This run uses the ASAP7 PDK with modified .lib files. The gates' delay, capacitance and power values were changed, so the results differ from those of the original ASAP7. The other PDK files (.lef, .gds, wire RC) are unchanged.

## config.mk

```make
export PLATFORM = asap7
export DESIGN_NAME = disp_hex_mux_n
export DESIGN_NICKNAME = d
export VERILOG_FILES = /design/src/rtl/disp_pkg.sv /design/src/rtl/seg_decoder.sv /design/src/rtl/disp_hex_mux_n.sv
export SDC_FILE = /design/constraint.sdc
export NUM_CORES = 1
export LEC_CHECK = 0
export BUFFER_PORTS_ARGS = -buffer_cell BUFx2_ASAP7_75t_R
export CAP_MARGIN = 20
export CORE_MARGIN = 1
export CORE_UTILIZATION = 60
export CORNER = TC
export CTS_BUF_LIST = BUFx2_ASAP7_75t_R
export CTS_CLUSTER_DIAMETER = 30
export DETAILED_ROUTE_END_ITERATION = 12
export PLACE_DENSITY_LB_ADDON = 0.25
export SLEW_MARGIN = 10
export SYNTH_ARGS = -nofsm -noshare
export SYNTH_HDL_FRONTEND = slang
export SYNTH_SLANG_ARGS = --single-unit
export TC_NLDM_LIB_FILES = /design/modified/asap7sc7p5t_AO_RVT_TT_nldm_211120.lib /design/modified/asap7sc7p5t_INVBUF_RVT_TT_nldm_220122.lib /design/modified/asap7sc7p5t_OA_RVT_TT_nldm_211120.lib /design/modified/asap7sc7p5t_SIMPLE_RVT_TT_nldm_211120.lib /design/modified/asap7sc7p5t_SEQ_RVT_TT_nldm_220123.lib
```

## constraint.sdc

```tcl
# times in ps, capacitances in fF
create_clock -name clk -period 710 [get_ports clk]
set_input_delay 71 -clock clk [delete_from_list [all_inputs] [get_ports clk]]
set_output_delay 71 -clock clk [all_outputs]
set_load 3 [all_outputs]
```

## src/rtl/disp_pkg.sv

```systemverilog
// Shared display codes and the seven-segment decode table (active-low segments a..g).
package disp_pkg;

    localparam logic [4:0] CODE_U     = 5'd16;
    localparam logic [4:0] CODE_DASH  = 5'd17;
    localparam logic [4:0] CODE_BLANK = 5'd18;
    localparam logic [4:0] CODE_N     = 5'd19;

    localparam logic [6:0] SEG_OFF = 7'h7F;

    function automatic logic [6:0] seg_decode(input logic [4:0] code);
        logic [6:0] seg;
        case (code)
            5'h0:       seg = 7'b0000001;
            5'h1:       seg = 7'b1001111;
            5'h2:       seg = 7'b0010010;
            5'h3:       seg = 7'b0000110;
            5'h4:       seg = 7'b1001100;
            5'h5:       seg = 7'b0100100;
            5'h6:       seg = 7'b0100000;
            5'h7:       seg = 7'b0001111;
            5'h8:       seg = 7'b0000000;
            5'h9:       seg = 7'b0000100;
            5'hA:       seg = 7'b0001000;
            5'hB:       seg = 7'b1100000;
            5'hC:       seg = 7'b0110001;
            5'hD:       seg = 7'b1000010;
            5'hE:       seg = 7'b0110000;
            5'hF:       seg = 7'b0111000;
            CODE_U:     seg = 7'b1000001;
            CODE_DASH:  seg = 7'b1111110;
            CODE_BLANK: seg = SEG_OFF;
            CODE_N:     seg = 7'b0001001;
            // unassigned codes render as a dash so bad data is visible
            default:    seg = 7'b1111110;
        endcase
        return seg;
    endfunction

endpackage

```

## src/rtl/seg_decoder.sv

```systemverilog
// Combinational 5-bit display code to active-low seven-segment pattern.
module seg_decoder
    import disp_pkg::*;
(
    input  logic [4:0] code,
    output logic [6:0] seg
);

    always_comb begin
        seg = seg_decode(code);
    end

endmodule

```

## src/rtl/disp_hex_mux_n.sv

```systemverilog
// Time-multiplexed common-anode seven-segment driver with blink, PWM brightness,
// dead time, leading-zero suppression and a once-per-frame input snapshot.
module disp_hex_mux_n
    import disp_pkg::*;
#(
    parameter int NUM_DIGITS   = 3,
    parameter int REFRESH_BITS = 16,
    parameter int BRIGHT_BITS  = 4,
    parameter int DEADTIME     = 64,
    parameter int BLINK_BITS   = 24
) (
    input  logic                    clk,
    input  logic                    reset,
    input  logic [5*NUM_DIGITS-1:0] hex_in,
    input  logic [NUM_DIGITS-1:0]   dp_in,
    input  logic [NUM_DIGITS-1:0]   en_in,
    input  logic [NUM_DIGITS-1:0]   blink_in,
    input  logic [BRIGHT_BITS-1:0]  brightness,
    input  logic                    lz_suppress,
    output logic [NUM_DIGITS-1:0]   an_out,
    output logic [7:0]              sseg_out,
    output logic [2:0]              digit_idx
);

    localparam logic [2:0] LAST_DIG = 3'(NUM_DIGITS - 1);

    logic [REFRESH_BITS-1:0] slot_cnt;
    logic [2:0]              dig;
    logic [BLINK_BITS-1:0]   blink_cnt;
    logic                    frame_end;

    logic [5*NUM_DIGITS-1:0] snap_hex;
    logic [NUM_DIGITS-1:0]   snap_dp;
    logic [NUM_DIGITS-1:0]   snap_en;
    logic [NUM_DIGITS-1:0]   snap_blink;
    logic [NUM_DIGITS-1:0]   snap_lz;
    logic [BRIGHT_BITS-1:0]  snap_bright;
    logic [NUM_DIGITS-1:0]   lz_mask_next;

    logic [4:0]              cur_code;
    logic                    cur_dp;
    logic                    cur_en;
    logic                    cur_blink;
    logic                    cur_lz;
    logic [6:0]              cur_seg;
    logic [BRIGHT_BITS-1:0]  phase;
    logic                    an_on;
    logic [NUM_DIGITS-1:0]   an_next;
    logic [7:0]              sseg_next;

    assign frame_end = (&slot_cnt) && (dig == LAST_DIG);
    assign phase     = slot_cnt[REFRESH_BITS-1 -: BRIGHT_BITS];

    // NOTE: sequential state uses non-blocking assignments so every register
    // samples pre-edge values regardless of statement order.
    always_ff @(posedge clk or posedge reset) begin
        if (reset) begin
            slot_cnt  <= '0;
            dig       <= '0;
            blink_cnt <= '0;
        end else begin
            slot_cnt  <= slot_cnt + 1'b1;
            blink_cnt <= blink_cnt + 1'b1;
            if (&slot_cnt) begin
                dig <= (dig == LAST_DIG) ? 3'd0 : dig + 3'd1;
            end
        end
    end

    // Leading zeros are found from the top digit down; digit 0 always shows.
    // NOTE: every variable written here gets a default first so no latch is inferred.
    always_comb begin
        logic still_zero;
        lz_mask_next = '0;
        still_zero   = lz_suppress;
        for (int i = NUM_DIGITS - 1; i >= 1; i--) begin
            still_zero      = still_zero && (hex_in[5*i +: 5] == 5'd0);
            lz_mask_next[i] = still_zero;
        end
    end

    always_ff @(posedge clk or posedge reset) begin
        if (reset) begin
            snap_hex    <= '0;
            snap_dp     <= '0;
            snap_en     <= '0;
            snap_blink  <= '0;
            snap_lz     <= '0;
            snap_bright <= '0;
        end else if (frame_end) begin
            snap_hex    <= hex_in;
            snap_dp     <= dp_in;
            snap_en     <= en_in;
            snap_blink  <= blink_in;
            snap_lz     <= lz_mask_next;
            snap_bright <= brightness;
        end
    end

    always_comb begin
        cur_code  = '0;
        cur_dp    = 1'b0;
        cur_en    = 1'b0;
        cur_blink = 1'b0;
        cur_lz    = 1'b0;
        for (int i = 0; i < NUM_DIGITS; i++) begin
            if (dig == 3'(i)) begin
                cur_code  = snap_hex[5*i +: 5];
                cur_dp    = snap_dp[i];
                cur_en    = snap_en[i];
                cur_blink = snap_blink[i];
                cur_lz    = snap_lz[i];
            end
        end
    end

    seg_decoder u_seg_decoder (
        .code (cur_code),
        .seg  (cur_seg)
    );

    always_comb begin
        an_on = (slot_cnt >= REFRESH_BITS'(DEADTIME))
             && (phase <= snap_bright)
             && !(cur_blink && blink_cnt[BLINK_BITS-1]);
        an_next   = '1;
        sseg_next = 8'hFF;
        if (an_on) begin
            an_next   = ~(NUM_DIGITS'(1) << dig);
            sseg_next = {~cur_dp, (cur_en && !cur_lz) ? cur_seg : SEG_OFF};
        end
    end

    always_ff @(posedge clk or posedge reset) begin
        if (reset) begin
            an_out    <= '1;
            sseg_out  <= 8'hFF;
            digit_idx <= '0;
        end else begin
            an_out    <= an_next;
            sseg_out  <= sseg_next;
            digit_idx <= dig;
        end
    end

endmodule

```

## asap7_excerpts/config.mk

```make
# From asap7/config.mk (excerpt)
# The design's config.mk overrides what is set with ?=.
export DONT_USE_CELLS          = *x1p*_ASAP7* *xp*_ASAP7*
export DONT_USE_CELLS          += SDF* ICG*
export IO_PLACER_H             ?= M4
export IO_PLACER_V             ?= M5
export PLACE_DENSITY ?= 0.60
export MIN_ROUTING_LAYER       ?= M2
export MIN_CLK_ROUTING_LAYER   ?= M4
export MAX_ROUTING_LAYER       ?= M7
```

## asap7_excerpts/tech.lef

```lef
# From asap7/lef/asap7_tech_1x_201209.lef (excerpt)
LAYER M1
  TYPE ROUTING ;
  DIRECTION VERTICAL ;
  PITCH 0.036 ;
  WIDTH 0.018 ;
END M1
LAYER M2
  TYPE ROUTING ;
  DIRECTION HORIZONTAL ;
  WIDTH 0.018 ;
  PITCH 0.045 0.036 ;
END M2
LAYER M3
  TYPE ROUTING ;
  DIRECTION VERTICAL ;
  PITCH 0.036 ;
  WIDTH 0.018 ;
END M3
LAYER M4
  TYPE ROUTING ;
  DIRECTION HORIZONTAL ;
  PITCH 0.048 ;
  WIDTH 0.024 ;
END M4
LAYER M5
  TYPE ROUTING ;
  DIRECTION VERTICAL ;
  PITCH 0.048 ;
  WIDTH 0.024 ;
END M5
LAYER M6
  TYPE ROUTING ;
  DIRECTION HORIZONTAL ;
  PITCH 0.064 ;
  WIDTH 0.032 ;
END M6
LAYER M7
  TYPE ROUTING ;
  DIRECTION VERTICAL ;
  PITCH 0.064 ;
  WIDTH 0.032 ;
  TYPE ROUTING ;
  DIRECTION VERTICAL ;
END M7
# From asap7/lef/asap7sc7p5t_28_R_1x_220121a.lef (excerpt)
SITE asap7sc7p5t
  CLASS CORE ;
  SIZE 0.054 BY 0.270 ;
END asap7sc7p5t
```

## asap7_excerpts/setRC.tcl

```tcl
# From asap7/setRC.tcl (excerpt)
# Resistance in kohm and capacitance in fF, per um of wire. Final timing uses extracted values instead.
set_layer_rc -layer M2 -resistance 4.62311E-02 -capacitance 1.84542E-01
set_layer_rc -layer M3 -resistance 3.63251E-02 -capacitance 1.53955E-01
set_layer_rc -layer M4 -resistance 2.03083E-02 -capacitance 1.89434E-01
set_layer_rc -layer M5 -resistance 1.93005E-02 -capacitance 1.71593E-01
set_layer_rc -layer M6 -resistance 1.18619E-02 -capacitance 1.76146E-01
set_layer_rc -layer M7 -resistance 1.25311E-02 -capacitance 1.47030E-01
set_wire_rc -signal -resistance 3.23151E-02 -capacitance 1.73323E-01
set_wire_rc -clock -resistance 5.13971E-02 -capacitance 1.44549E-01
```

## asap7_excerpts/modified/cells.lib

```liberty
/* Modified .lib (not the original ASAP7 values) */
/* Excerpt of the modified library that the flow read. It holds, for a selection of cell families,
   the type with the most instances after synthesis of the first run. It also covers part of the
   worst setup path after layout of the first run. Delay tables are given for some arcs of that
   path, cut to the rows and columns near its slews and loads. Of an arc's conditions, only those
   that set its delay on the path are kept. The other tables are samples, cut to their first index
   points. Units and nominal conditions, the same in each file, are given once. Other cells,
   attributes and tables are omitted. */
/* /design/modified/asap7sc7p5t_AO_RVT_TT_nldm_211120.lib (modified) */
library (asap7sc7p5t_AO_RVT_TT_nldm_211120) {
  delay_model : table_lookup;
  capacitive_load_unit (1,ff);
  leakage_power_unit : "1pW";
  time_unit : "1ps";
  voltage_unit : "1V";
  input_threshold_pct_fall : 50;
  input_threshold_pct_rise : 50;
  nom_voltage : 0.7;
  output_threshold_pct_fall : 50;
  output_threshold_pct_rise : 50;
  slew_lower_threshold_pct_fall : 10;
  slew_lower_threshold_pct_rise : 10;
  slew_upper_threshold_pct_fall : 90;
  slew_upper_threshold_pct_rise : 90;
  lu_table_template (delay_template_7x7_x1) {
    variable_1 : input_net_transition;
    variable_2 : total_output_net_capacitance;
  }
  cell (AO21x1_ASAP7_75t_R) {
    area : 0.08748;
    leakage_power () {
      value : 270.573;
    }
    pin (Y) {
      direction : output;
      function : "(A1 * A2) + (B)";
      timing () {
        related_pin : "A1";
        timing_sense : positive_unate;
        timing_type : combinational;
        cell_rise (delay_template_7x7_x1) {
          index_1 ("5, 10");
          index_2 ("0.72, 1.44");
          values ( \
            "19.1845, 22.9499", \
            "20.4592, 24.2228" \
          );
        }
      }
    }
    pin (A1) {
      direction : input;
      capacitance : 0.405898;
    }
    pin (A2) {
      direction : input;
      capacitance : 0.416115;
    }
    pin (B) {
      direction : input;
      capacitance : 0.416638;
    }
  }
}
/* /design/modified/asap7sc7p5t_INVBUF_RVT_TT_nldm_220122.lib (modified) */
library (asap7sc7p5t_INVBUF_RVT_TT_nldm_211120) {
  lu_table_template (delay_template_7x7_x1) {
    variable_1 : input_net_transition;
    variable_2 : total_output_net_capacitance;
  }
  cell (BUFx2_ASAP7_75t_R) {
    area : 0.0729;
    leakage_power () {
      value : 276.945;
    }
    pin (Y) {
      direction : output;
      function : "A";
    }
    pin (A) {
      direction : input;
      capacitance : 0.379338;
    }
  }
  cell (BUFx3_ASAP7_75t_R) {
    area : 0.08748;
    pin (Y) {
      direction : output;
      function : "A";
      timing () {
        related_pin : "A";
        timing_sense : positive_unate;
        timing_type : combinational;
        cell_fall (delay_template_7x7_x1) {
          index_1 ("5, 10, 20");
          index_2 ("23.04, 46.08");
          values ( \
            "31.054, 49.5954", \
            "32.3333, 50.8865", \
            "34.8997, 53.4334" \
          );
        }
      }
    }
    pin (A) {
      direction : input;
      capacitance : 0.447009;
    }
  }
  cell (INVx1_ASAP7_75t_R) {
    area : 0.04374;
    leakage_power () {
      value : 93.6206;
    }
    pin (Y) {
      direction : output;
      function : "!A";
      timing () {
        related_pin : "A";
        timing_sense : negative_unate;
        timing_type : combinational;
        cell_rise (delay_template_7x7_x1) {
          index_1 ("5, 10, 20");
          index_2 ("0.72, 1.44");
          values ( \
            "7.11436, 10.1365", \
            "8.96034, 11.9644", \
            "11.941, 15.7267" \
          );
        }
      }
    }
    pin (A) {
      direction : input;
      capacitance : 0.42775;
    }
  }
}
/* /design/modified/asap7sc7p5t_OA_RVT_TT_nldm_211120.lib (modified) */
library (asap7sc7p5t_OA_RVT_TT_nldm_211120) {
  lu_table_template (delay_template_7x7_x1) {
    variable_1 : input_net_transition;
    variable_2 : total_output_net_capacitance;
  }
  cell (OA21x2_ASAP7_75t_R) {
    area : 0.10206;
    leakage_power () {
      value : 197.382;
    }
    pin (Y) {
      direction : output;
      function : "(A1 * B) + (A2 * B)";
      timing () {
        related_pin : "B";
        timing_sense : positive_unate;
        timing_type : combinational;
        when : "(A1 * !A2)";
        cell_rise (delay_template_7x7_x1) {
          index_1 ("20, 40");
          index_2 ("1.44, 2.88");
          values ( \
            "16.1487, 18.4976", \
            "18.7489, 21.1263" \
          );
        }
      }
    }
    pin (A1) {
      direction : input;
      capacitance : 0.510309;
    }
    pin (A2) {
      direction : input;
      capacitance : 0.5381;
    }
    pin (B) {
      direction : input;
      capacitance : 0.526842;
    }
  }
}
/* /design/modified/asap7sc7p5t_SIMPLE_RVT_TT_nldm_211120.lib (modified) */
library (asap7sc7p5t_SIMPLE_RVT_TT_nldm_211120) {
  lu_table_template (delay_template_7x7_x1) {
    variable_1 : input_net_transition;
    variable_2 : total_output_net_capacitance;
  }
  power_lut_template (power_template_7x7_x1) {
    variable_1 : input_transition_time;
    variable_2 : total_output_net_capacitance;
  }
  cell (AND2x2_ASAP7_75t_R) {
    area : 0.08748;
    leakage_power () {
      value : 316.048;
    }
    pin (Y) {
      direction : output;
      function : "(A * B)";
      timing () {
        related_pin : "A";
        timing_sense : positive_unate;
        timing_type : combinational;
        cell_rise (delay_template_7x7_x1) {
          index_1 ("5, 10, 20");
          index_2 ("1.44, 2.88");
          values ( \
            "12.5578, 14.8735", \
            "13.3406, 15.6493", \
            "14.8325, 17.1372" \
          );
        }
      }
    }
    pin (A) {
      direction : input;
      capacitance : 0.43016;
    }
    pin (B) {
      direction : input;
      capacitance : 0.468427;
    }
  }
  cell (NAND2x1_ASAP7_75t_R) {
    area : 0.08748;
    leakage_power () {
      value : 207.105;
    }
    pin (Y) {
      direction : output;
      function : "(!A) + (!B)";
      timing () {
        related_pin : "B";
        timing_sense : negative_unate;
        timing_type : combinational;
        cell_rise (delay_template_7x7_x1) {
          index_1 ("80, 160");
          index_2 ("0.72, 1.44");
          values ( \
            "15.9408, 20.2597", \
            "22.1075, 27.9123" \
          );
        }
      }
      internal_power () {
        related_pin : "B";
        rise_power (power_template_7x7_x1) {
          index_1 ("5, 10, 20");
          index_2 ("0.72, 1.44");
          values ( \
            "0.22104, 0.229833", \
            "0.212344, 0.219233", \
            "0.203742, 0.208984" \
          );
        }
      }
    }
    pin (A) {
      direction : input;
      capacitance : 0.732735;
    }
    pin (B) {
      direction : input;
      capacitance : 0.732845;
    }
  }
  cell (NOR2x1_ASAP7_75t_R) {
    area : 0.08748;
    leakage_power () {
      value : 143.61;
    }
    pin (Y) {
      direction : output;
      function : "(!A * !B)";
      timing () {
        related_pin : "A";
        timing_sense : negative_unate;
        timing_type : combinational;
        cell_rise (delay_template_7x7_x1) {
          index_1 ("5, 10, 20");
          index_2 ("0.72, 1.44");
          values ( \
            "9.49606, 12.3667", \
            "11.0345, 13.9278", \
            "13.4771, 16.6966" \
          );
        }
      }
    }
    pin (A) {
      direction : input;
      capacitance : 0.771047;
    }
    pin (B) {
      direction : input;
      capacitance : 0.783229;
    }
  }
  cell (OR3x1_ASAP7_75t_R) {
    area : 0.08748;
    leakage_power () {
      value : 191.646;
    }
    pin (Y) {
      direction : output;
      function : "(A) + (B) + (C)";
    }
    pin (A) {
      direction : input;
      capacitance : 0.419971;
    }
    pin (B) {
      direction : input;
      capacitance : 0.392674;
    }
    pin (C) {
      direction : input;
      capacitance : 0.392877;
    }
  }
  cell (OR4x1_ASAP7_75t_R) {
    area : 0.10206;
    pin (Y) {
      direction : output;
      function : "(A) + (B) + (C) + (D)";
      timing () {
        related_pin : "D";
        timing_sense : positive_unate;
        timing_type : combinational;
        cell_fall (delay_template_7x7_x1) {
          index_1 ("20, 40, 80, 160");
          index_2 ("0.72, 1.44, 2.88, 5.76");
          values ( \
            "39.1535, 43.1918, 49.723, 60.6579", \
            "42.5316, 46.5581, 53.0563, 63.9878", \
            "47.3796, 51.532, 58.2878, 69.3979", \
            "54.2463, 58.6436, 65.6552, 77.0939" \
          );
        }
      }
    }
    pin (A) {
      direction : input;
      capacitance : 0.423284;
    }
    pin (B) {
      direction : input;
      capacitance : 0.391817;
    }
    pin (C) {
      direction : input;
      capacitance : 0.388922;
    }
    pin (D) {
      direction : input;
      capacitance : 0.402735;
    }
  }
  cell (TIEHIx1_ASAP7_75t_R) {
    area : 0.04374;
    leakage_power () {
      value : 1.9378;
    }
    pin (H) {
      direction : output;
      function : "1";
    }
  }
  cell (XOR2x2_ASAP7_75t_R) {
    area : 0.16038;
    leakage_power () {
      value : 425.945;
    }
    pin (Y) {
      direction : output;
      function : "(A * !B) + (!A * B)";
      timing () {
        related_pin : "A";
        timing_sense : positive_unate;
        timing_type : combinational;
        when : "!B";
        cell_rise (delay_template_7x7_x1) {
          index_1 ("5, 10, 20");
          index_2 ("1.44, 2.88");
          values ( \
            "14.1104, 16.5034", \
            "14.8493, 17.2407", \
            "16.2194, 18.5997" \
          );
        }
      }
      internal_power () {
        related_pin : "B";
        when : "!A";
        rise_power (power_template_7x7_x1) {
          index_1 ("5, 10, 20");
          index_2 ("1.44, 2.88");
          values ( \
            "0.213904, 0.220593", \
            "0.210876, 0.217935", \
            "0.207865, 0.214151" \
          );
        }
      }
    }
    pin (A) {
      direction : input;
      capacitance : 0.782711;
    }
    pin (B) {
      direction : input;
      capacitance : 0.826226;
    }
  }
}
/* /design/modified/asap7sc7p5t_SEQ_RVT_TT_nldm_220123.lib (modified) */
library (asap7sc7p5t_SEQ_RVT_TT_nldm_220123) {
  lu_table_template (delay_template_7x7) {
    variable_1 : input_net_transition;
    variable_2 : total_output_net_capacitance;
  }
  power_lut_template (passive_power_template_7x1) {
    variable_1 : input_transition_time;
  }
  cell (DFFASRHQNx1_ASAP7_75t_R) {
    area : 0.37908;
    leakage_power () {
      value : 683.875;
    }
    pin (QN) {
      direction : output;
      function : "IQN";
      timing () {
        related_pin : "CLK";
        timing_sense : non_unate;
        timing_type : rising_edge;
        cell_fall (delay_template_7x7) {
          index_1 ("20, 40");
          index_2 ("2.88, 5.76, 11.52");
          values ( \
            "51.3374, 60.8738, 76.2249", \
            "55.3615, 64.9007, 80.2627" \
          );
        }
      }
    }
    pin (CLK) {
      direction : input;
      capacitance : 0.467528;
      internal_power () {
        when : "(!D * !RESETN * !SETN * !QN)";
        rise_power (passive_power_template_7x1) {
          index_1 ("5, 10");
          values ( \
            "0.275024, 0.272031" \
          );
        }
      }
    }
    pin (D) {
      direction : input;
      capacitance : 0.567296;
    }
    pin (RESETN) {
      direction : input;
      capacitance : 0.747188;
    }
    pin (SETN) {
      direction : input;
      capacitance : 1.09024;
    }
    ff (IQN,IQNN) {
      clear : "!SETN";
      clocked_on : "CLK";
      next_state : "!D";
      preset : "!RESETN";
    }
  }
}
```

(results with the modified .lib)
Yosys cells after proc, flatten, opt, wreduce, memory -nomap -nowiden. Memories as Yosys holds them, arrays and structs flattened. Index checks and enable logic that the tools add are counted.

Flip-flop bits (word level): 87. ROM bits: 224. Input port bits: 31. Memories: 1.

$add $sub $neg: 3. Order comparisons: 2. Eq/ne operators: 2. Shift-type cells: 1. Muxes and demuxes: 18. Bitwise gates (word level): 2. Reduce and logical (&&, ||, !) cells: 13.

Memory list: (name not given) (words 32, bits a word 7, read ports 1, clocked after Yosys merged registers in 0, write ports 0, line disp_pkg.sv:13) `case (code)`.

Operators by type and width (number): 24-bit by 1-bit adder with 24-bit output (second input constant) (1); 16-bit by 1-bit adder with 16-bit output (second input constant) (1); 16-bit by 7-bit greater-or-equal comparator with 1-bit output (second input constant) (1); 16-bit AND reduction (1); 5-bit 2-to-1 mux (3); 1-bit 2-to-1 mux (11); 5-bit zero test (2); 8-bit 2-to-1 mux (1); 1-bit logical AND (7); 7-bit 2-to-1 mux (1); 3-bit 2-to-1 mux (2); 4-bit <= comparator (1); 3-bit by 1-bit adder with 3-bit output (second input constant) (1); 3-bit by 1-bit equality test with 1-bit output (second input constant) (1); 3-bit by 2-bit equality test with 1-bit output (second input constant) (1); 3-bit zero test (1); 3-bit inverter (1); 1-bit by 3-bit left shift with 3-bit output (first input constant) (1); 1-bit zero test (2); 1-bit inverter (1).

Longest topological paths before layout. Gate-level depths: netlist of the first run.

Word-level depth: 8. Gate-level depth with buffers: 10.

Modules after synthesis. From an unflattened synthesis of the first run, not the netlist that was laid out.

Cell total of the unflattened synthesis: 411. Area total of the unflattened synthesis: 64.167 um2.

By module, submodules not included: disp_hex_mux_n (instances 1, cells an instance 356, area each 58.787 um2, sequential area each 32.980 um2); seg_decoder (instances 1, cells an instance 55, area each 5.380 um2, sequential area each 0.000 um2).

Least setup slack after synthesis of the first run. Ideal clock, no wire load.

Path kind: reg2reg. Start: register slot_cnt[0]. End: register snap_dp[2]. Library setup time: 13.0 ps. Data arrival time: 296.0 ps. Data required time: 697.0 ps. Path slack: 401.0 ps. Cell stages (with the launch flop): 10. Clock period less this slack: 309.0 ps. Cell sequence: DFFASRHQNx1 -> OR5x1 -> OR4x1 -> OR4x1 -> BUFx3 -> OR4x1 -> BUFx2 -> BUFx3 -> NAND2x1 -> OA21x2.

Cells in the longest elaborated chain, start to end: 2.

Ends and longest elaborated chain: start: declaration (line disp_hex_mux_n.sv:27) `logic [REFRESH_BITS-1:0] slot_cnt;`; start signal: assignment (line disp_hex_mux_n.sv:62) `slot_cnt <= slot_cnt + 1'b1;`; 16-bit AND reduction (line disp_hex_mux_n.sv:51) `assign frame_end = (&slot_cnt) && (dig == LAST_DIG);`; 1-bit logical AND (line disp_hex_mux_n.sv:51); end signal: assignment (line disp_hex_mux_n.sv:92) `snap_dp <= dp_in;`; end: declaration (line disp_hex_mux_n.sv:33) `logic [NUM_DIGITS-1:0] snap_dp;`.

No other way between the ends. A chain may end at the register's enable or synchronous reset.

Final worst setup path of the first run.
Start: register slot_cnt[0]. End: register snap_hex[2].

Cells in the longest elaborated chain, start to end: 2.

Ends and longest elaborated chain: 16-bit AND reduction (line disp_hex_mux_n.sv:51); 1-bit logical AND (line disp_hex_mux_n.sv:51); end signal: assignment (line disp_hex_mux_n.sv:91) `snap_hex <= hex_in;`; end: declaration (line disp_hex_mux_n.sv:32) `logic [5*NUM_DIGITS-1:0] snap_hex;`.

No other way between the ends.

The excerpt's cells in the synthesized netlist of the first run.
Instances and area: DFFASRHQNx1 (number 87, area 32.980 um2); NAND2x1 (number 47, area 4.112 um2); OA21x2 (number 37, area 3.776 um2); INVx1 (number 30, area 1.312 um2); AND2x2 (number 26, area 2.274 um2); XOR2x2 (number 24, area 3.849 um2); BUFx2 (number 21, area 1.531 um2); OR3x1 (number 20, area 1.750 um2); AO21x1 (number 16, area 1.400 um2); OR4x1 (number 13, area 1.327 um2); BUFx3 (number 4, area 0.350 um2); NOR2x1 (number 3, area 0.262 um2); TIEHIx1 (number 1, area 0.044 um2); other types (17) (number 64, area 8.150 um2); total (number 393, area 63.117 um2).

Cell delays on the worst setup path of the routed design of the first run. Loads are pin plus wire capacitance. Wire resistance can move a delay away from a plain table lookup.

Path kind: reg2reg. Clock arrival at the launching flip-flop: 46.0 ps.

Arcs: DFFASRHQNx1 (pins CLK -> QN, edges rise -> fall, wire delay to the input 0.0 ps, input slew 30.0 ps, load capacitance 3.95 fF, arc delay 56.7 ps); OR5x1 (pins A -> Y, edges fall -> fall, wire delay to the input 0.3 ps, input slew 33.4 ps, load capacitance 2.82 fF, arc delay 54.0 ps); OR4x1 (pins D -> Y, edges fall -> fall, wire delay to the input 0.3 ps, input slew 31.5 ps, load capacitance 2.83 fF, arc delay 51.3 ps); OR4x1 (pins D -> Y, edges fall -> fall, wire delay to the input 0.2 ps, input slew 28.8 ps, load capacitance 5.17 fF, arc delay 59.7 ps); OR4x1 (pins D -> Y, edges fall -> fall, wire delay to the input 0.4 ps, input slew 45.3 ps, load capacitance 0.49 fF, arc delay 41.9 ps); BUFx3 (pins A -> Y, edges fall -> fall, wire delay to the input 0.0 ps, input slew 12.2 ps, load capacitance 44.62 fF, arc delay 36.9 ps); NAND2x1 (pins B -> Y, edges fall -> rise, wire delay to the input 23.4 ps, input slew 111.8 ps, load capacitance 0.81 fF, arc delay 19.0 ps); OA21x2 (pins B -> Y, edges rise -> rise, wire delay to the input 0.1 ps, input slew 20.3 ps, load capacitance 0.69 fF, arc delay 15.0 ps).

Data arrival time: 405.2 ps. Data required time: 743.7 ps. Path slack: 338.6 ps.

(results with the modified .lib)
==> out/results.tsv, run 1 <==
stage	metric	value	unit
critical_path	reg2reg_depth	7	
layout	multi_input_area	26.90	um^2
logic_synthesis	async_reset_ff_frac	1.000	
floorplan	fp.coreArea	102.0	um^2
placed_design	port_buffers	44	
floorplan	io_pins	45	
placed_design	placedCellCount	574	
cts	cts_tree	built	
sta	grt_setup_unrepaired	no	
power	power	0.0001724	W
critical_path	cp.depth	7	
critical_path	crit_buf_inv	1	
detailed_routing	drc_errors	0	
layout	fin_area	72.01	um^2
layout	finalNetCount	542	
cts	path_clk_slew	31	ps
logic_synthesis	synthFlopType	DFFASRHQNx1	
critical_path	cp_top_family	simple AND/OR/NAND/NOR gates	
sta	period_share	0.5231	
power	p_per_area	2393	nW/um^2
global_routing	grt_first_pass_wirelength	1616	um
power	p_sw	0.00005535	W
logic_synthesis	yosys.area_share.adder	0	
layout	ff_latch_area	32.98	um^2
layout	utilization	0.7063	
sta	finalCriticalPeriod	371.4	ps
critical_path	crit_type	register to register	
logic_synthesis	synth_compound_gate_area_share	0.1552	
cts	ctsRootBufferMaster	BUFx2	
logic_synthesis	synth-xor-area-share	0.07115	
placed_design	dpl_cell_area	70.57	um^2
critical_path	end_kind	register	
cts	cts_sinks	87	
floorplan	die_x	12.26	um
sta	tns	0	ps
critical_path	worstSetupEndpoint	snap_hex[2]	
global_routing	grt_start_max_net_pins	64	
power	leakagePower	107.3	nW
logic_synthesis	synthCells	393	
layout	syn_to_final_growth	14.09	%
sta	hold_viol_final	0	
detailed_routing	ant_nets	0	
outcome	status	finished clean	
worst_hold_path	hold_class	input port to register	
detailed_routing	firstDrtPassIters	4	
cts	cts_resized	0	
critical_path	cp.arrival	405	ps
logic_synthesis	ys_types	30	
logic_synthesis	synth_area	63.12	um^2
power	swShare	0.3211	
global_routing	overflow	0	
critical_path	cpMostUsedCell	OR4x1	
floorplan	die_area	150.2	um^2
critical_path	slowest_stage	OR4x1	
detailed_routing	first_iter_violations	134	
sta	setup_violations	0	
detailed_routing	wirelength	945	um
sta	max_clock_freq	2.692	GHz
power	p_comb_frac	0.059	
layout	final_cell_mix	DFFASRHQNx1, TIEHIx1, BUFx2	
cts	cts_inserted_buffers	9	
placed_design	detailed_place_hpwl	684.5	um
critical_path	crit_chain	OR5x1 -> OR4x1 -> OR4x1 -> OR4x1 -> BUFx3 -> NAND2x1 -> OA21x2	
power	pwr-share-clk	0.425	
detailed_routing	vias_per_cell	6.577	
floorplan	rows	37	
run	maxCapViolCount	0	
sta	maxSlewHeadroom	0.3985	
logic_synthesis	synth-simple-area-share	0.1998	
layout	drive_gt1_frac	0.3282	
power	ir_drop	1163	uV
critical_path	r2r_slack	339	ps
sta	drv_slew	0	
logic_synthesis	synth-seq-area-share	0.5225	
layout	n_antenna_cell	0	
critical_path	r2r_start	slot_cnt[0]	
cts	cts.path.max_buffers	2	
critical_path	cpPeakStageDelay	60	ps
sta	fin_skew	5.383	ps
detailed_routing	vias	3874	
layout	fill_cells	532	
floorplan	die_h	12.26	um
cts	htree_levels	3	
critical_path	cp.required	744	ps
detailed_routing	wire_per_inst	1.604	um
layout	fin_cells	589	
critical_path	critPathLaunch	slot_cnt[0]	
critical_path	crit_fanout	60	
logic_synthesis	avgSynthCellArea	0.1606	um^2
cts	clk_latency	47	ps
global_routing	track_usage	0.08143	
logic_synthesis	synth_comb_area_leader	simple AND/OR/NAND/NOR gates	
global_routing	grt_pass1_vias	3658	
floorplan	initial_utilization	0.6190	
critical_path	reg2reg_to	snap_hex[2]	
cts	cts_setup_buffers	0	
placed_design	place.gp.congestion	0.5247	
power	p_int	0.0001169	W
cts	cts_hold_buf	0	
logic_synthesis	yosysWarningCount	1	
power	pwr-share-seq	0.516	
logic_synthesis	ys_ff_latch	87	
sta	worst_slew_pin_slew	192.5	ps
critical_path	critPathLaunchType	register	
[cells in the mapped netlist (all sizes together), types with 4 or more instances]
library cell	number	area, um^2
OR5	5	0.5832
OR2	8	0.6998
AND2	26	2.274
BUF	25	1.881
INV	30	1.312
AND4	4	0.4082
OA21	37	3.776
AO21	16	1.400
XOR2	24	3.849
OR3	20	1.750
OR4	13	1.327
AND3	5	0.4374
AO211	4	0.9331
DFFASRHQN	87	32.98
NAND2	47	4.112
OAI21	14	1.633
XNOR2	4	0.6415
[worst min path at each step]
stage	start	end	slack [ps]	cells after the start
final	blink_in[1]	snap_blink[1]	35	2
after floorplan	blink_cnt[0]	blink_cnt[0]	38	0
after CTS	blink_in[1]	snap_blink[1]	34	2
after global routing	en_in[1]	snap_en[1]	29	2
after detailed placement	blink_cnt[0]	blink_cnt[0]	41	0
after global placement	slot_cnt[0]	slot_cnt[0]	39	0
[worst reg2reg max path, stage by stage, from the launching register on]
cell and delay (ps):
DFFASRHQNx1 57, OR5x1 54, OR4x1 52, OR4x1 60, OR4x1 42, BUFx3 37
NAND2x1 42, OA21x2 15
[flip-flops by register name, summed over array words and instances, names as in the netlist]
name and cells:
snap_bright 4, an_out 3, snap_hex 15, snap_en 3, slot_cnt 16, snap_dp 3, blink_cnt 24, sseg_out 8
snap_blink 3, snap_lz 2, dig 3, digit_idx 3
[stage by stage]
step	worst slack, ps	hold WS, ps
6_report	338.6	35.37
5_1_grt	329.1	29.47
4_1_cts	349.2	33.94
3_5_place_dp	355.1	41.01
3_3_place_gp	363.7	39.04
2_1_floorplan	299.2	38.13
[cell families after synthesis]
group	Yosys count
AND/OR/NAND/NOR	136
buffers and inverters	55
XOR/XNOR	28
AO/OA/AOI/OAI	86
other	1
flip-flops	87
[cell type report]
type,count,area share
multi-input combinational,250,0.3736
clock inverter,6,0.01093
timing repair buffer,46,0.04697
sequential,87,0.4580
inverter,30,0.01863
clock buffer,9,0.009111
tap,74,0.02997
tie,87,0.05284
[per-layer routing]
| layer | vias up | GRT usage | routed length, um |
|---|---|---|---|
| M1 | 1467 | - | - |
| M2 | 2189 | 0.1788 | 355 |
| M3 | 182 | 0.1639 | 477 |
| M4 | 36 | 0.02219 | 74 |
| M5 | 0 | 0.03704 | 38 |
| M6 | 0 | 0 | 0 |
| M7 | - | 0 | 0 |
[power groups by stage]
stage / clock network, W / logic [W] / registers, W
after floorplan: 0 / 0.00000581 / 0.0000922
after global placement: 0 / 0.0000100 / 0.0000922
after detailed placement: 0 / 0.0000100 / 0.0000922
after CTS: 0.0000742 / 0.0000100 / 0.0000890
after global routing: 0.0000786 / 0.0000109 / 0.0000889
final: 0.0000732 / 0.0000101 / 0.0000890
No activity file was read; power rests on OpenSTA's default activity.
==> run 2: changes to the inputs <==
==> constraint.sdc (replaced) <==
# times in ps, capacitances in fF
create_clock -name clk -period 390 [get_ports clk]
set_input_delay 39 -clock clk [delete_from_list [all_inputs] [get_ports clk]]
set_output_delay 39 -clock clk [all_outputs]
set_load 3 [all_outputs]
(results with the modified .lib)
==> out/results.tsv, run 2 (synthesis results as in run 1) <==
stage	metric	value	unit
run	maxCapViolCount	0	
layout	fill_cells	531	
detailed_routing	drc_errors	0	
floorplan	fp.coreArea	102.0	um^2
cts	cts_sinks	87	
layout	largest_register_ffs	24	
detailed_routing	wire_per_inst	1.621	um
power	pwr-share-clk	0.420	
global_routing	grt_first_pass_wirelength	1653	um
power	p_comb_frac	0.065	
cts	cts.path.max_buffers	2	
critical_path	slowest_stage	OR4x1	
placed_design	detailed_place_hpwl	709.9	um
layout	syn_to_final_growth	15.85	%
layout	finalNetCount	554	
outcome	status	finished clean	
cts	cts_tree	built	
sta	max_clock_freq	2.907	GHz
power	p_per_area	4304	nW/um^2
layout	final_cell_mix	DFFASRHQNx1, TIEHIx1, BUFx2	
critical_path	cpPeakStageDelay	59	ps
global_routing	track_usage	0.08362	
layout	fin_cells	601	
floorplan	die_h	12.26	um
detailed_routing	first_iter_violations	68	
global_routing	use_m3	0.1656	
global_routing	grtUsagem2	0.1874	
sta	hold_viol_final	0	
critical_path	crit_chain	OR5x1 -> OR4x1 -> OR4x1 -> OR4x1 -> BUFx3 -> NAND2x1 -> OA21x2	
critical_path	critPathLaunchType	register	
sta	fin_skew	5.134	ps
layout	n_antenna_cell	0	
placed_design	place.gp.congestion	0.5094	
sta	drv_slew	0	
global_routing	m4_usage	0.02566	
critical_path	end_kind	register	
placed_design	port_buffers	44	
power	ir_drop	1967	uV
critical_path	cp.required	423	ps
power	p_int	0.0002137	W
power	swShare	0.3207	
detailed_routing	vias_per_cell	6.496	
layout	drive_gt1_frac	0.3435	
power	pwr-share-seq	0.515	
critical_path	cp.arrival	377	ps
critical_path	crit_type	register to register	
floorplan	rows	37	
placed_design	placedCellCount	577	
floorplan	initial_utilization	0.6190	
cts	cts_resized	0	
layout	ff_latch_area	32.98	um^2
sta	worst_slew_pin_slew	192.4	ps
critical_path	cpMostUsedCell	OR4x1	
layout	reg_top3	blink_cnt x24, slot_cnt x16, snap_hex x15	
sta	setup_violations	0	
floorplan	die_area	150.2	um^2
sta	tns	0	ps
detailed_routing	ant_nets	0	
sta	period_share	0.8821	
sta	maxSlewHeadroom	0.3989	
cts	path_clk_slew	30	ps
detailed_routing	firstDrtPassIters	3	
global_routing	grt_pass1_vias	3704	
layout	largest-register	blink_cnt	
global_routing	busiest_layer	M2	
cts	ctsRootBufferMaster	BUFx2	
critical_path	crit_fanout	32	
floorplan	io_pins	45	
layout	multi_input_area	26.90	um^2
sta	finalCriticalPeriod	344.0	ps
global_routing	overflow	0	
sta	grt_setup_unrepaired	no	
detailed_routing	vias	3904	
cts	htree_levels	3	
cts	clk_latency	46	ps
floorplan	die_x	12.26	um
power	p_sw	0.0001009	W
detailed_routing	wirelength	974	um
global_routing	grt_start_max_net_pins	55	
power	leakagePower	109.5	nW
cts	cts_inserted_buffers	9	
worst_hold_path	hold_class	input port to register	
-- run 2: timing repair --
action,CTS,global route
setup buffers,0,0
hold endpoints to repair,0,9
hold buffers,0,9
-- run 2: metal layers --
metal / vias up / wire length [um]
M6: 0 / 0
M3: 198 / 495
M1: 1491 / -
M5: 2 / 36
M2: 2175 / 348
M4: 38 / 94
M7: - / 0
-- run 2: area by class of cell --
class | instances | area share
sequential | 87 | 0.4510
multi-input combinational | 250 | 0.3679
timing repair buffer | 58 | 0.05882
tie | 87 | 0.05204
tap | 74 | 0.02951
inverter | 30 | 0.01834
clock inverter | 6 | 0.01336
clock buffer | 9 | 0.008973
-- run 2: power by group through the flow --
stage	Combinational, W	Sequential (W)	Clock (W)
after CTS	0.0000185	0.000162	0.000133
final	0.0000204	0.000162	0.000132
after global placement	0.0000184	0.000168	0
after floorplan	0.0000105	0.000168	0
after global routing	0.0000220	0.000162	0.000142
after detailed placement	0.0000185	0.000168	0
-- run 2: worst max-delay path: cells and delay by family, from the launching register on --
family | cells | cell delay [ps]
flops | 1 | 55
simple gates | 5 | 223
compound gates | 1 | 14
buf+inv | 1 | 31
-- run 2: path summary, 6_finish.rpt --
| kind | start | end | slack [ps] | cells past startpoint |
|---|---|---|---|---|
| max in group asynchronous | reset | snap_dp[0] | 261 | 3 |
| worst max register to register | slot_cnt[0] | snap_bright[3] | 46 | 7 |
| min in group asynchronous | reset | blink_cnt[2] | 24 | 2 |
| worst min-delay path | brightness[1] | snap_bright[1] | 4 | 2 |
| worst min register to register | slot_cnt[0] | slot_cnt[0] | 40 | 0 |
| worst max-delay path | slot_cnt[0] | snap_bright[3] | 46 | 7 |
-- run 2: per-stage QoR --
stage,utilization,setup WS (ps),hold WS (ps),power [W],instance area [um^2]
5_1_grt,0.7171,36.02,0.006904,0.0003260,73.12
2_1_floorplan,-,11.21,38.13,0.0001784,66.88
4_1_cts,0.7107,48.43,3.331,0.0003138,72.46
6_report,0.7171,45.99,4.467,0.0003147,73.12
3_5_place_dp,0.6947,55.73,40.28,0.0001862,70.83
3_3_place_gp,0.6947,62.60,39.07,0.0001862,70.83
==> run 3: changes to the inputs <==
--- a/config.mk
+++ b/config.mk
@@ -5,6 +5,7 @@
 export SDC_FILE = /design/constraint.sdc
 export NUM_CORES = 1
 export LEC_CHECK = 0
+export ABC_AREA = 1
 export BUFFER_PORTS_ARGS = -buffer_cell BUFx2_ASAP7_75t_R
 export CAP_MARGIN = 20
 export CORE_MARGIN = 1
(results with the modified .lib)
==> out/results.tsv, run 3 <==
stage	metric	value	unit
layout	fill_cells	578	
detailed_routing	firstDrtPassIters	4	
cts	cts_inserted_buffers	9	
floorplan	die_h	13.11	um
detailed_routing	first_iter_violations	114	
logic_synthesis	yosysWarningCount	1	
detailed_routing	m4WireLength	96	um
power	p_int	0.0002515	W
logic_synthesis	synth-seq-area-share	0.4449	
outcome	status	finished clean	
layout	largest_register_ffs	24	
power	pwr-share-seq	0.532	
cts	cts.path.max_buffers	2	
logic_synthesis	avgSynthCellArea	0.1471	um^2
layout	syn_to_final_growth	15.60	%
logic_synthesis	synthCells	504	
worst_hold_path	hold_class	input port to register	
cts	cts_sinks	87	
detailed_routing	wire_per_inst	1.534	um
floorplan	io_pins	45	
logic_synthesis	synth_area	74.13	um^2
cts	cts_resized	0	
sta	max_clock_freq	3.240	GHz
sta	hold_viol_final	0	
floorplan	fp.coreArea	119.6	um^2
critical_path	critPathLaunchType	register	
placed_design	place.gp.congestion	0.5252	
critical_path	cp.arrival	348	ps
global_routing	grt_first_pass_wirelength	1932	um
power	pwr-share-clk	0.400	
power	p_comb_frac	0.068	
sta	setup_slack	81.37	ps
sta	finalCriticalPeriod	308.6	ps
layout	reg_top3	blink_cnt x24, slot_cnt x16, snap_hex x15	
logic_synthesis	yosys-top-cells-area	DFFASRHQNx1, NAND2x1, OAI21x1	
power	p_per_area	4200	nW/um^2
global_routing	track_usage	0.08280	
sta	grt_setup_unrepaired	no	
cts	path_clk_slew	34	ps
detailed_routing	wl_m2	443	um
sta	worst_slew_pin_slew	152.4	ps
placed_design	preCtsSetupSlack	95.60	ps
layout	final_cell_mix	INVx1, DFFASRHQNx1, TIEHIx1	
logic_synthesis	synth_top_area_frac	0.4449	
detailed_routing	m3_length	565	um
logic_synthesis	ys_ff_latch	87	
power	leakagePower	132.0	nW
critical_path	crit_type	register to register	
layout	multi_input_area	35.08	um^2
power	p_sw	0.0001083	W
sta	fin_skew	5.281	ps
sta	period_share	0.7913	
power	swShare	0.3009	
layout	drive_gt1_frac	0.2447	
logic_synthesis	ys_types	36	
global_routing	grt_start_max_net_pins	45	
floorplan	rows	40	
floorplan	die_x	13.11	um
logic_synthesis	synth_top_cell_by_area	DFFASRHQNx1	
global_routing	overflow	0	
logic_synthesis	synth_commonest_cells	DFFASRHQNx1, INVx1, NAND2x1	
cts	cts_tree	built	
layout	n_antenna_cell	0	
floorplan	initial_utilization	0.6200	
run	maxCapViolCount	0	
critical_path	cp.required	429	ps
critical_path	end_kind	register	
detailed_routing	wirelength	1138	um
critical_path	crit_fanout	34	
cts	clk_latency	48	ps
detailed_routing	drc_errors	0	
cts	ctsRootBufferMaster	BUFx2	
sta	fin_hold_ws	3.896	ps
sta	drv_slew	0	
detailed_routing	vias	4564	
logic_synthesis	async_reset_ff_frac	1.000	
sta	maxSlewHeadroom	0.5239	
placed_design	detailed_place_hpwl	858.9	um
sta	setup_violations	0	
power	ir_drop	2518	uV
cts	htree_levels	3	
placed_design	port_buffers	44	
detailed_routing	ant_nets	0	
layout	largest-register	blink_cnt	
logic_synthesis	synthFlopType	DFFASRHQNx1	
detailed_routing	vias_per_cell	6.151	
floorplan	die_area	172.0	um^2
sta	tns	0	ps
layout	ff_latch_area	32.98	um^2
layout	finalNetCount	688	
global_routing	grt_pass1_vias	4274	
[run 3: cell types whose count changed in the layout (fill, tap and decap cells not counted), moves of 16 or more]
cell and delta:
OA21x2 -36, NAND2x1 +32, INVx1 +58, AND3x1 +18, BUFx2 +16, OAI21x1 +44, NAND3x1 +34, OR3x1 -20
[run 3: kinds of logic after synthesis]
family	Yosys count	synth area share
AO/OA/AOI/OAI	72	0.1131
other	1	0.0005901
AND/OR/NAND/NOR	196	0.2842
XOR/XNOR	35	0.07592
buffers and inverters	113	0.08124
flip-flops	87	0.4449
[run 3: critical path, cell delays in order (launching register included)]
cell and delay, ps:
DFFASRHQNx1 68, NOR2x2 52, INVx5 54, OAI21x1 40, INVx3 20, NOR2x1 19
OA21x2 16, OAI21x1 6, NAND2x1 7
[run 3: metal layers]
layer,up-vias,part of all wire,GRT usage
M1,1789,-,-
M7,-,0,0
M6,0,0,0
M3,238,0.50,0.1591
M4,38,0.084,0.02215
M2,2499,0.39,0.2013
M5,0,0.029,0.02610
[run 3: metrics by stage]
| stage | area [um^2] | util | total power [W] | instances |
|---|---|---|---|---|
| floorplan | 77.89 | - | 0.0002097 | 590 |
| global placement | 82.29 | 0.6883 | 0.0002177 | 701 |
| detailed placement | 82.29 | 0.6883 | 0.0002179 | 701 |
| CTS | 84.01 | 0.7027 | 0.0003582 | 719 |
| global route | 85.69 | 0.7167 | 0.0003708 | 742 |
| finish | 85.69 | 0.7167 | 0.0003599 | 742 |
[run 3: layout make-up]
| type | instances | area share |
|---|---|---|
| Multi-Input combinational cell | 303 | 0.4094 |
| Sequential cell | 87 | 0.3849 |
| Timing Repair Buffer | 73 | 0.06347 |
| Inverter | 96 | 0.05224 |
| Tie cell | 87 | 0.04441 |
| Tap cell | 80 | 0.02722 |
| Clock inverter | 7 | 0.01072 |
| Clock buffer | 9 | 0.007657 |
[run 3: repair_timing]
action,in CTS,in global routing
hold buffers,2,23
hold endpoints to repair,2,23
setup buffers,0,0
[run 3: final timing paths]
kind	startpoint	endpoint	slack (ps)	cells after the start
min in group asynchronous	reset	blink_cnt[4]	27	2
max in group asynchronous	reset	snap_hex[2]	279	3
worst min register to register	blink_cnt[0]	blink_cnt[0]	36	0
worst min-delay path	blink_in[1]	snap_blink[1]	4	3
worst max register to register	dig[1]	sseg_out[0]	81	8
worst max-delay path	dig[1]	sseg_out[0]	81	8
[run 3: power groups by stage]
stage,combinational [W],sequential (W),clock [W]
2_1_floorplan,0.0000105,0.000199,0
3_3_place_gp,0.0000192,0.000198,0
3_5_place_dp,0.0000195,0.000198,0
4_1_cts,0.0000199,0.000191,0.000147
5_1_grt,0.0000261,0.000191,0.000153
6_report,0.0000245,0.000191,0.000144
